### config.mk
export PLATFORM = ihp-sg13g2
export DESIGN_NAME = pipelined_adder_core
export DESIGN_NICKNAME = d
export VERILOG_FILES = /design/src/rtl/adder_pkg.sv /design/src/rtl/adder_slice.sv /design/src/rtl/pipelined_adder_core.sv
export SDC_FILE = /design/constraint.sdc
export NUM_CORES = 1
export LEC_CHECK = 0
export BUFFER_PORTS_ARGS = -buffer_cell sg13g2_buf_2
export CAP_MARGIN = 20
export CORE_UTILIZATION = 50
export CTS_BUF_LIST = sg13g2_buf_16
export DETAILED_ROUTE_END_ITERATION = 8
export HOLD_SLACK_MARGIN = 0.08
export PLACE_DENSITY = 0.71
export REMOVE_ABC_BUFFERS = 1
export SLEW_MARGIN = 25
export SYNTH_ARGS = -nofsm -noshare
export SYNTH_HDL_FRONTEND = slang
export SYNTH_HIERARCHICAL = 1
export SYNTH_SLANG_ARGS = --single-unit
### constraint.sdc
create_clock -name clk_clk -period 3.8 [get_ports clk_clk]
set_input_delay 0.57 -clock clk_clk [delete_from_list [all_inputs] [get_ports clk_clk]]
set_output_delay 0.57 -clock clk_clk [all_outputs]
set_load 0.1 [all_outputs]
### src/rtl/adder_pkg.sv
// Shared op encodings and elaboration helpers for the pipelined add/subtract core.
package adder_pkg;

    localparam logic [1:0] OP_ADD  = 2'b00;
    localparam logic [1:0] OP_SUB  = 2'b01;
    localparam logic [1:0] OP_SADD = 2'b10;
    localparam logic [1:0] OP_SSUB = 2'b11;

    // Upper bound on DATA_W supported by sat_value.
    localparam int unsigned SAT_MAX_W = 1024;

    function automatic int unsigned num_stages(input int unsigned data_w, input int unsigned chunk_w);
        return data_w / chunk_w;
    endfunction

    // Signed saturation limit of a width-bit value: neg=1 -> 100..0, neg=0 -> 011..1.
    function automatic logic [SAT_MAX_W-1:0] sat_value(input logic neg, input int unsigned width);
        logic [SAT_MAX_W-1:0] v;
        v = '0;
        for (int unsigned i = 0; i < SAT_MAX_W; i++) begin
            if (i < width) begin
                v[i] = (i == width - 1) ? neg : ~neg;
            end
        end
        return v;
    endfunction

endpackage

### src/rtl/adder_slice.sv
// One pipeline stage: adds chunk IDX of A and B' with the incoming carry and registers the beat.
module adder_slice #(
    parameter int unsigned DATA_W  = 64,
    parameter int unsigned CHUNK_W = 16,
    parameter int unsigned IDX     = 0
) (
    input  logic              clk,
    input  logic              rst,
    input  logic              load,
    input  logic              prev_valid,
    input  logic [DATA_W-1:0] prev_a,
    input  logic [DATA_W-1:0] prev_b,
    input  logic [DATA_W-1:0] prev_sum,
    input  logic              prev_carry,
    input  logic [1:0]        prev_op,
    output logic              valid,
    output logic [DATA_W-1:0] a,
    output logic [DATA_W-1:0] b,
    output logic [DATA_W-1:0] sum,
    output logic              carry,
    output logic [1:0]        op
);

    logic [CHUNK_W:0]   chunk_sum;
    logic [DATA_W-1:0]  merged;

    always_comb begin
        chunk_sum = {1'b0, prev_a[IDX*CHUNK_W +: CHUNK_W]}
                  + {1'b0, prev_b[IDX*CHUNK_W +: CHUNK_W]}
                  + (CHUNK_W+1)'(prev_carry);
        merged = prev_sum;
        merged[IDX*CHUNK_W +: CHUNK_W] = chunk_sum[CHUNK_W-1:0];
    end

    // load is asserted whenever this register is empty or its beat moves on;
    // when load is low the held beat simply stays.
    always_ff @(posedge clk or posedge rst) begin
        if (rst) begin
            valid <= 1'b0;
            a     <= '0;
            b     <= '0;
            sum   <= '0;
            carry <= 1'b0;
            op    <= '0;
        end else if (load) begin
            valid <= prev_valid;
            if (prev_valid) begin
                a     <= prev_a;
                b     <= prev_b;
                sum   <= merged;
                carry <= chunk_sum[CHUNK_W];
                op    <= prev_op;
            end
        end
    end

endmodule

### src/rtl/pipelined_adder_core.sv
// Pipelined add/subtract engine with signed saturation, carry/overflow/zero flags and
// a bubble-collapsing valid/ready chain, one CHUNK_W carry slice per stage.
module pipelined_adder_core
    import adder_pkg::*;
#(
    parameter int unsigned DATA_W  = 64,
    parameter int unsigned CHUNK_W = 16,
    parameter int unsigned CNT_W   = 32
) (
    input  logic              clk_clk,
    input  logic              reset_reset,
    input  logic              in_valid,
    output logic              in_ready,
    input  logic [DATA_W-1:0] in_a,
    input  logic [DATA_W-1:0] in_b,
    input  logic [1:0]        in_op,
    output logic              out_valid,
    input  logic              out_ready,
    output logic [DATA_W-1:0] out_sum,
    output logic              out_carry,
    output logic              out_ovf,
    output logic              out_zero,
    output logic [CNT_W-1:0]  op_count,
    output logic              busy
);

    localparam int unsigned NS = num_stages(DATA_W, CHUNK_W);
    localparam int unsigned L  = NS - 1;

    localparam logic [SAT_MAX_W-1:0] SAT_POS_FULL = sat_value(1'b0, DATA_W);
    localparam logic [SAT_MAX_W-1:0] SAT_NEG_FULL = sat_value(1'b1, DATA_W);
    localparam logic [DATA_W-1:0]    SAT_POS      = SAT_POS_FULL[DATA_W-1:0];
    localparam logic [DATA_W-1:0]    SAT_NEG      = SAT_NEG_FULL[DATA_W-1:0];

    logic [NS-1:0]     valid;
    logic [NS-1:0]     ready;
    logic [DATA_W-1:0] a_q   [NS];
    logic [DATA_W-1:0] b_q   [NS];
    logic [DATA_W-1:0] sum_q [NS];
    logic [NS-1:0]     carry_q;
    logic [1:0]        op_q  [NS];

    logic              is_sub;
    logic [DATA_W-1:0] b_eff;

    assign is_sub = (in_op == OP_SUB) || (in_op == OP_SSUB);
    assign b_eff  = is_sub ? ~in_b : in_b;

    // Stage k can load unless it and every stage after it are full while the output stalls;
    // written as a closed form so the chain has no self-referencing vector.
    for (genvar k = 0; k < NS; k++) begin : g_ready
        assign ready[k] = out_ready || !(&valid[NS-1:k]);
    end

    for (genvar k = 0; k < NS; k++) begin : g_stage
        if (k == 0) begin : g_first
            adder_slice #(.DATA_W(DATA_W), .CHUNK_W(CHUNK_W), .IDX(k)) u_slice (
                .clk(clk_clk), .rst(reset_reset), .load(ready[k]),
                .prev_valid(in_valid), .prev_a(in_a), .prev_b(b_eff), .prev_sum('0),
                .prev_carry(is_sub), .prev_op(in_op),
                .valid(valid[k]), .a(a_q[k]), .b(b_q[k]), .sum(sum_q[k]),
                .carry(carry_q[k]), .op(op_q[k])
            );
        end else begin : g_next
            adder_slice #(.DATA_W(DATA_W), .CHUNK_W(CHUNK_W), .IDX(k)) u_slice (
                .clk(clk_clk), .rst(reset_reset), .load(ready[k]),
                .prev_valid(valid[k-1]), .prev_a(a_q[k-1]), .prev_b(b_q[k-1]), .prev_sum(sum_q[k-1]),
                .prev_carry(carry_q[k-1]), .prev_op(op_q[k-1]),
                .valid(valid[k]), .a(a_q[k]), .b(b_q[k]), .sum(sum_q[k]),
                .carry(carry_q[k]), .op(op_q[k])
            );
        end
    end

    logic a_msb;
    logic b_msb;
    logic s_msb;
    logic is_sat;
    logic unused_low_bits;

    assign a_msb  = a_q[L][DATA_W-1];
    assign b_msb  = b_q[L][DATA_W-1];
    assign s_msb  = sum_q[L][DATA_W-1];
    assign is_sat = (op_q[L] == OP_SADD) || (op_q[L] == OP_SSUB);
    assign unused_low_bits = ^{a_q[L][DATA_W-2:0], b_q[L][DATA_W-2:0]};

    // Flags derive from the final stage register, so they hold with out_sum under backpressure.
    assign in_ready  = ready[0];
    assign out_valid = valid[L];
    assign out_ovf   = (a_msb == b_msb) && (s_msb != a_msb);
    assign out_sum   = (is_sat && out_ovf) ? (a_msb ? SAT_NEG : SAT_POS) : sum_q[L];
    assign out_carry = carry_q[L] ^ op_q[L][0];
    assign out_zero  = valid[L] && (out_sum == '0);
    assign busy      = |valid;

    always_ff @(posedge clk_clk or posedge reset_reset) begin
        if (reset_reset) begin
            op_count <= '0;
        end else if (out_valid && out_ready) begin
            op_count <= op_count + CNT_W'(1);
        end
    end

endmodule

# == Yosys cells after proc, flatten, opt, wreduce, memory -nomap -nowiden ==
# Index checks and enable logic that the tools add are counted.
# op_classes
n_eq_ne,6
n_addsub,9
reduce_logical,23
n_bitwise,2
muxes,3
# ops
operator,n
64-bit 2-to-1 mux,3
16-bit by 16-bit adder with 17-bit output,4
17-bit by 1-bit adder with 17-bit output,4
64-bit zero test,1
64-bit NOT,1
32-bit by 1-bit adder with 32-bit output (second input constant),1
2-bit AND reduction,5
2-bit equality test (second input constant),3
1-bit logical OR,6
1-bit logical AND,4
1-bit zero test,4
4-bit AND reduction,1
4-bit OR reduction,1
3-bit AND reduction,1
2-bit by 1-bit equality test with 1-bit output (second input constant),1
1-bit equality test,1
1-bit != test,1
1-bit bitwise XOR,1
# word_totals
regBits,720
inputBits,134
wordCells,68

# == Longest topological paths before layout ==
# Gate-level depths: netlist (run 1).
# logic_depth
ltp_word,6
ltp_mapped,11
mapped_depth_nobuf,10

# == By module ==
# Netlist (run 1), hierarchy kept.
# modules_own_cells
module,cells_per_inst,instances,seq_area_each_um2,area_each_um2
adder_slice at g_stage[3].g_next.u_slice,598,1,9601.8,14984.9
adder_slice at g_stage[0].g_first.u_slice,598,1,9601.8,14966.7
adder_slice at g_stage[2].g_next.u_slice,577,1,9601.8,14740.1
adder_slice at g_stage[1].g_next.u_slice,577,1,9601.8,14734.7
pipelined_adder_core,299,1,1567.6,4811.8

# == Worst setup path after synthesis (run 1) ==
# OpenSTA, ideal clock, no wires.
# synth_timing
path_type,register to output
startpoint,register g_stage[3].g_next.u_slice.sum[63]
endpoint,output port out_zero
path_stages_with_launch,7
required_time_ns,3.230
setup_slack_ns,0.759
arrival_time_ns,2.471
path_cell_list,dfrbpq_1 nand3b_1 o21ai_1 nand2_1 buf_1 nand4_1 nor4_1
# synth_between
elab_chain_cells,6
# synth_rtl
element,line,text
from (decl),adder_slice.sv:19,"output logic [DATA_W-1:0] sum,"
from (signal assigned),adder_slice.sv:50,sum <= merged;
1-bit != test,pipelined_adder_core.sv:90,assign out_ovf = (a_msb == b_msb) && (s_msb != a_msb);
1-bit logical AND,pipelined_adder_core.sv:90,
named net out_ovf,pipelined_adder_core.sv:21,"output logic out_ovf,"
1-bit logical AND,pipelined_adder_core.sv:91,assign out_sum = (is_sat && out_ovf) ? (a_msb ? SAT_NEG : SAT_POS) : sum_q[L];
64-bit 2-to-1 mux,pipelined_adder_core.sv:91,
64-bit zero test,pipelined_adder_core.sv:93,assign out_zero = valid[L] && (out_sum == '0);
1-bit logical AND,pipelined_adder_core.sv:93,
to (decl),pipelined_adder_core.sv:22,"output logic out_zero,"
# The timed path passes the listed nets, and every way through them passes these cells.

# == Final worst setup path (run 1) ==
# layout_timing
startpoint,register g_stage[3].g_next.u_slice.sum[63]
endpoint,output port out_sum[50]
# layout_between
elab_chain_cells,4
# layout_rtl
element,line,text
1-bit != test,pipelined_adder_core.sv:90,
1-bit logical AND,pipelined_adder_core.sv:90,
1-bit logical AND,pipelined_adder_core.sv:91,
64-bit 2-to-1 mux,pipelined_adder_core.sv:91,
to (decl),pipelined_adder_core.sv:19,"output logic [DATA_W-1:0] out_sum,"
# Every way passes these cells.

==> out/qor.yml, run 1 <==
pwr:
  power_switching_mw: 5.443
  power_mw: 17.22
  ir_worst_vdd_v: 0.01517
  power.internal_mw: 11.78
  power_density_nw_per_um2: 414.9
  combPwrFrac_pct: 30.7
  p_seq_share_pct: 47.5
  power_leakage_nw: 2156
  pwr-share-clk_pct: 21.8
  switching_share_pct: 31.61
synthesis:
  syn_area_sq_um: 36240
  avgSynthCellArea_sq_um: 20.50
  ys_warn_count: 7
  netlist_instances: 1768
global_routing:
  grt_max_degree: 9
  grt_first_pass_wirelength_um: 103000
  antenna_found_initial: 0
  grt_pass1_vias: 14264
  globalRouteOverflowTotal: 0
  grt_use_total_pct: 9.383
clock_tree:
  cts_buffers: 60
  postCtsSetupRepairBufs: 0
  clk_latency_ps: 280
  cts_root_buffer: "buf_16"
  path_clk_slew_ps: 20
  cts_sinks: 402
  cts_tree: "built"
  clockBufferDepth: 3
  cts_resized: 0
  cts_hold_buf: 0
  ctsHtreeMaxLevel: 3
drt:
  drt_iter0_drc: 791
  wl_metal2_um: 36970
  routedWlPerCell_um: 31.98
  totalWireLength_um: 67570
  viasPerCell: 6.422
  vias: 13570
  firstDrtPassIters: 5
  metal3_length_um: 29230
  ant_nets: 0
  wl_metal4_um: 1356
  drc: 0
critical_path:
  rr_startpoint: "g_stage[3].g_next.u_slice/valid"
  cp_max_fo: 8
  reg2reg_setup_slack_ps: 1800
  regToRegEndpoint: "g_stage[0].g_first.u_slice/b[46]"
  critical_path.startpoint: "g_stage[3].g_next.u_slice/sum[63]"
  end_kind: "primary output"
  worstRegToRegCells: 9
  critical_path.endpoint: "out_sum[50]"
  start_kind: "flop"
  cp.required_ps: 3230
  arrival_ps: 2020
  critPathKind: "flop to primary output"
placement:
  dp_worst_setup_slack_ps: 1347
  dp_hpwl_um: 53800
  dp_cells: 2047
  routabilityCongestion: 0.5230
  port_buffers: 235
  place_area_sq_um: 38510
floorplanning:
  die_x_um: 304.2
  core_sq_um: 71120
  die-area_sq_um: 92560
  initial_core_util_pct: 50.96
  die_height_um: 304.2
  io_pins: 236
  tap_cells: 0
  std_cell_rows: 70
layout:
  antennaDiodeCount: 0
  fillers: 3566
  syn2layout_area_growth_pct: 14.51
  nets: 2243
  final_area_sq_um: 41500
  multi_input_area_sq_um: 15300
  seq_area_sq_um: 19690
  final_cells: 2113
  layout-drive-gt1-share_pct: 16.47
sta:
  max_clock_freq_mhz: 386.3
  timing.final.crit_share_pct: 68.11
  finalHoldViolations: 0
  drv_fanout: 0
  drv_slew: 0
  setup_viol: 0
  tightest_slew_ps: 536.4
  fin_skew_ps: 8.760
  fin_crit_ps: 2588
  rsz0062_at_grt: "no"
  max_slew_margin_pct: 78.61
  tns_ps: 0
  fin_ws_ps: 1212
run_status:
  status: "finished, final reports clean"
min_path:
  worstHoldStart: "op_count[31]"
  holdCritPathClass: "flop to flop"
flow_run:
  cap_violations: 0
==> worst min path at each step <==
stage / cells after the start / endpoint / slack [ps]
global placement: 1 / op_count[31] / 270
CTS: 1 / op_count[31] / 280
finish: 1 / op_count[31] / 280
detailed placement: 1 / op_count[31] / 270
global route: 1 / op_count[31] / 290
floorplan: 2 / g_stage[0].g_first.u_slice/sum[0] / 260
==> per-stage QoR <==
step / hold slack [ps] / utilization [%]
floorplan: 262.4 / -
global placement: 270.7 / 54.15
detailed placement: 274.0 / 54.15
CTS: 281.7 / 58.35
global route: 287.7 / 58.35
finish: 275.5 / 58.35
==> sequential cells by signal, indices dropped and copies added, names as in the netlist, 6 cells and up <==
register                     flops
g_stage.g_next.u_slice/sum     144
g_stage.g_next.u_slice/b        49
g_stage.g_first.u_slice/b       48
g_stage.g_first.u_slice/sum     16
g_stage.g_next.u_slice/a        49
g_stage.g_first.u_slice/a       48
op_count                        32
g_stage.g_next.u_slice/op        6
==> critical path: stages, from the launching register on <==
cell      delay (ps)
dfrbpq_1         210
nand2b_1          70
o21ai_1          130
nand2_1          160
nor2_1           180
buf_1            220
buf_1            210
buf_1            200
a21o_1           120
buf_2            220
==> cell type report <==
type / instances / area share [%]
repair buffers: 393 / 7.921
inverters: 42 / 0.5508
multi-input cells: 1210 / 36.87
flip-flops and latches: 402 / 47.45
clock buffers: 66 / 7.213
==> power groups by stage <==
stage / combinational (mW) / sequential [mW] / clock (mW)
global route: 5.62 / 8.31 / 3.92
floorplan: 4.21 / 8.02 / 0
detailed placement: 5.27 / 8.22 / 0
finish: 5.28 / 8.18 / 3.76
CTS: 5.31 / 8.19 / 3.78
global placement: 5.20 / 8.19 / 0
==> placed cells by master, fill, tap and decap left out <==
master and count:
or2_1 10, buf_16 66, nor2_2 1, nand3_1 43
a22oi_1 18, a21o_2 2, buf_1 153, or4_2 1
nor4_1 24, nor4_2 11, and2_2 2, a21oi_1 47
nor3_2 11, nand2b_1 8, or3_1 4, mux2_1 305
nand2_2 1, xor2_1 104, a21o_1 79, nor2b_1 1
nand2_1 136, nor2_1 97, a21oi_2 4, and2_1 16
o21ai_1 102, dfrbpq_1 402, nand4_1 13, a221oi_1 10
nor3_1 25, or2_2 4, and4_1 3, or4_1 1
xnor2_1 107, or3_2 2, and3_1 6, buf_2 240
nand3b_1 9, inv_1 42, and4_2 1, and3_2 2
==> routing by layer <==
layer   up-vias  share of wire, %  GRT usage, %
Metal5        -            0.0030             0
Metal4        2               2.0        0.1699
Metal1     7136                 -             -
Metal3      230                43         14.73
Metal2     6202                55         23.51
Power figures use the tool's default switching activity.
==> run 2, diff against run 1 <==
==> constraint.sdc (replaced) <==
create_clock -name clk_clk -period 2.25 [get_ports clk_clk]
set_input_delay 0.3375 -clock clk_clk [delete_from_list [all_inputs] [get_ports clk_clk]]
set_output_delay 0.3375 -clock clk_clk [all_outputs]
set_load 0.1 [all_outputs]
==> run 2 against run 1 <==
Compared with the run above: combinational power is 130% higher; sequential share of layout area down 2.8 points; non-clock buffer count grew 41; count of clock-buffer cells in the layout did not move; power up 86%; clock skew is 3.3 ps lower; cell area grew 6.2%; wire length up 2.3%; clock power rose by 69%; sequential power rose by 69%; via count is 0.85% higher; critical endpoint is now out_sum[36]; highest routed layer is now Metal4.
==> out/qor.yml, run 2 (synthesis gave the netlist of run 1 again) <==
critical_path:
  cp_max_fo: 8  # unchanged
  cp.required_ps: 1910  # -1320 ps
  end_kind: "primary output"
  cp_cell_sequence: "nand3b_1 > o21ai_1 > nand2_2 > buf_2 > buf_1 > buf_1 > buf_1 > a21o_1 > buf_16"
  crit_path_frequent_cell: "buf_1"
  crit_path_max_incr_delay_ps: 240  # +20 ps
  start_kind: "flop"
  arrival_ps: 1760  # -260 ps
  slowest_stage: "dfrbpq_1"
  critPathBufInv: 5  # +1
  critPathKind: "flop to primary output"
  crit_family: "buffers and inverters"
global_routing:
  antenna_found_initial: 0  # unchanged
  grt_pass1_vias: 14492  # +1.6%
  globalRouteOverflowTotal: 0  # unchanged
  grt_first_pass_wirelength_um: 106000  # +2.9%
  grt_use_total_pct: 9.672  # +0.29 points
  grt_max_degree: 9  # unchanged
flow_run:
  cap_violations: 0  # unchanged
pwr:
  power_switching_mw: 9.667  # +78%
  p_seq_share_pct: 43.2  # -4.3 points
  power_leakage_nw: 2087  # -3.2%
  pwr-share-clk_pct: 19.8  # -2.0 points
  switching_share_pct: 30.19  # -1.4 points
  combPwrFrac_pct: 37.0  # +6.3 points
  power.internal_mw: 22.35  # +90%
  ir_worst_vdd_v: 0.01323  # -13%
  power_density_nw_per_um2: 726.2  # +75%
  power_mw: 32.02  # +86%
sta:
  max_clock_freq_mhz: 477.0
  drv_fanout: 0  # unchanged
  timing.final.crit_share_pct: 93.17
  drv_slew: 0  # unchanged
  setup_viol: 0  # unchanged
  finalHoldViolations: 0  # unchanged
  tns_ps: 0  # unchanged
  rsz0062_at_grt: "no"
  tightest_slew_ps: 418.0  # -118.4 ps
  max_slew_margin_pct: 83.33  # +4.7 points
  fin_crit_ps: 2096
  fin_skew_ps: 5.421  # -3.340 ps
floorplanning:
  core_sq_um: 71120  # unchanged
  std_cell_rows: 70  # unchanged
  die_height_um: 304.2  # unchanged
  die_x_um: 304.2  # unchanged
  initial_core_util_pct: 50.96  # unchanged
  die-area_sq_um: 92560  # unchanged
  tap_cells: 0  # unchanged
  io_pins: 236  # unchanged
placement:
  port_buffers: 235  # unchanged
  place_area_sq_um: 41070  # +6.6%
  routabilityCongestion: 0.5167  # -1.2%
  dp_hpwl_um: 55340  # +2.9%
clock_tree:
  clk_latency_ps: 280  # about the same
  ctsHtreeMaxLevel: 3  # unchanged
  cts_buffers: 60  # unchanged
  cts_root_buffer: "buf_16"
  clockBufferDepth: 3  # unchanged
  path_clk_slew_ps: 30  # about the same
  cts_hold_buf: 0  # unchanged
  cts_sinks: 402  # unchanged
  cts_tree: "built"
layout:
  regMostFlops: "g_stage.g_next.u_slice/sum"
  antennaDiodeCount: 0  # unchanged
  largest_register_ffs: 144  # unchanged
  nets: 2284  # +1.8%
  layout-drive-gt1-share_pct: 17.41  # +0.94 points
  final_common_cell: "dfrbpq_1"
  final_area_sq_um: 44090  # +6.2%
  final_cell_mix: "dfrbpq_1, mux2_1, buf_2"
  reg.largest.list: "g_stage.g_next.u_slice/sum (144), g_stage.g_next.u_slice/a (49), g_stage.g_next.u_slice/b (49)"
  syn2layout_area_growth_pct: 21.65
  fin_util_pct: 61.99  # +3.6 points
  fillers: 3308  # -7.2%
run_status:
  status: "finished, final reports clean"
drt:
  vias: 13686  # +0.85%
  drc: 0  # unchanged
  totalWireLength_um: 69140  # +2.3%
  viasPerCell: 6.354  # -1.1%
  drt_iter0_drc: 740  # -6.4%
  ant_nets: 0  # unchanged
  routedWlPerCell_um: 32.10  # +0.38%
  firstDrtPassIters: 5  # unchanged
min_path:
  holdCritPathClass: "primary input to flop"
-- run 2: worst paths after layout --
check                                                start                           endpoint  slack, ps  cells past startpoint
hold reg to reg                               op_count[31]                       op_count[31]        280                      1
min in group asynchronous                      reset_reset                       op_count[10]        410                      2
setup / recovery           g_stage[3].g_next.u_slice/a[63]                        out_sum[36]        150                      9
max in group asynchronous                      reset_reset    g_stage[1].g_next.u_slice/b[53]       1170                      5
hold / removal                                    in_a[24]   g_stage[0].g_first.u_slice/a[24]        240                      2
setup reg to reg           g_stage[3].g_next.u_slice/valid  g_stage[0].g_first.u_slice/sum[2]        300                      9
-- run 2: metrics by stage --
stage,instances,hold WS [ps],setup WS [ps]
4_1_cts,2153,202.0,3.684
5_1_grt,2154,200.3,22.86
6_report,2154,244.4,153.7
2_1_floorplan,1654,262.4,-2412
3_5_place_dp,2087,271.7,230.3
3_3_place_gp,2086,271.3,284.2
-- run 2: power groups by stage --
stage                     registers (mW)  logic [mW]  clock network (mW)
after global routing                14.1        12.4                6.63
after detailed placement            13.9        11.8                   0
after global placement              13.8        11.7                   0
after floorplan                     13.5        7.12                   0
after CTS                           13.8        11.9                6.39
final                               13.8        11.9                6.34
-- run 2: layer usage --
| metal | vias to the layer above | wire, um | GRT usage [%] |
|---|---|---|---|
| Metal5 | - | 0 | 0 |
| Metal4 | 0 | 1715 | 0.1561 |
| Metal3 | 244 | 29520 | 15.00 |
| Metal2 | 6235 | 37910 | 24.50 |
| Metal1 | 7207 | - | - |
-- run 2: timing repair --
action,4_1_cts,5_1_grt
gates resized for setup,0,4
endpoints found under the hold margin,0,0
endpoints found under the setup margin,0,51
setup buffers,0,1
-- run 2: layout make-up --
type                       count  area, sq um  share of cell area (%)
inverter                      42        228.6                  0.5185
clock buffer                  66         2994                   6.790
timing repair buffer         434         5855                   13.28
sequential                   402        19690                   44.67
multi-input combinational   1210        15320                   34.74
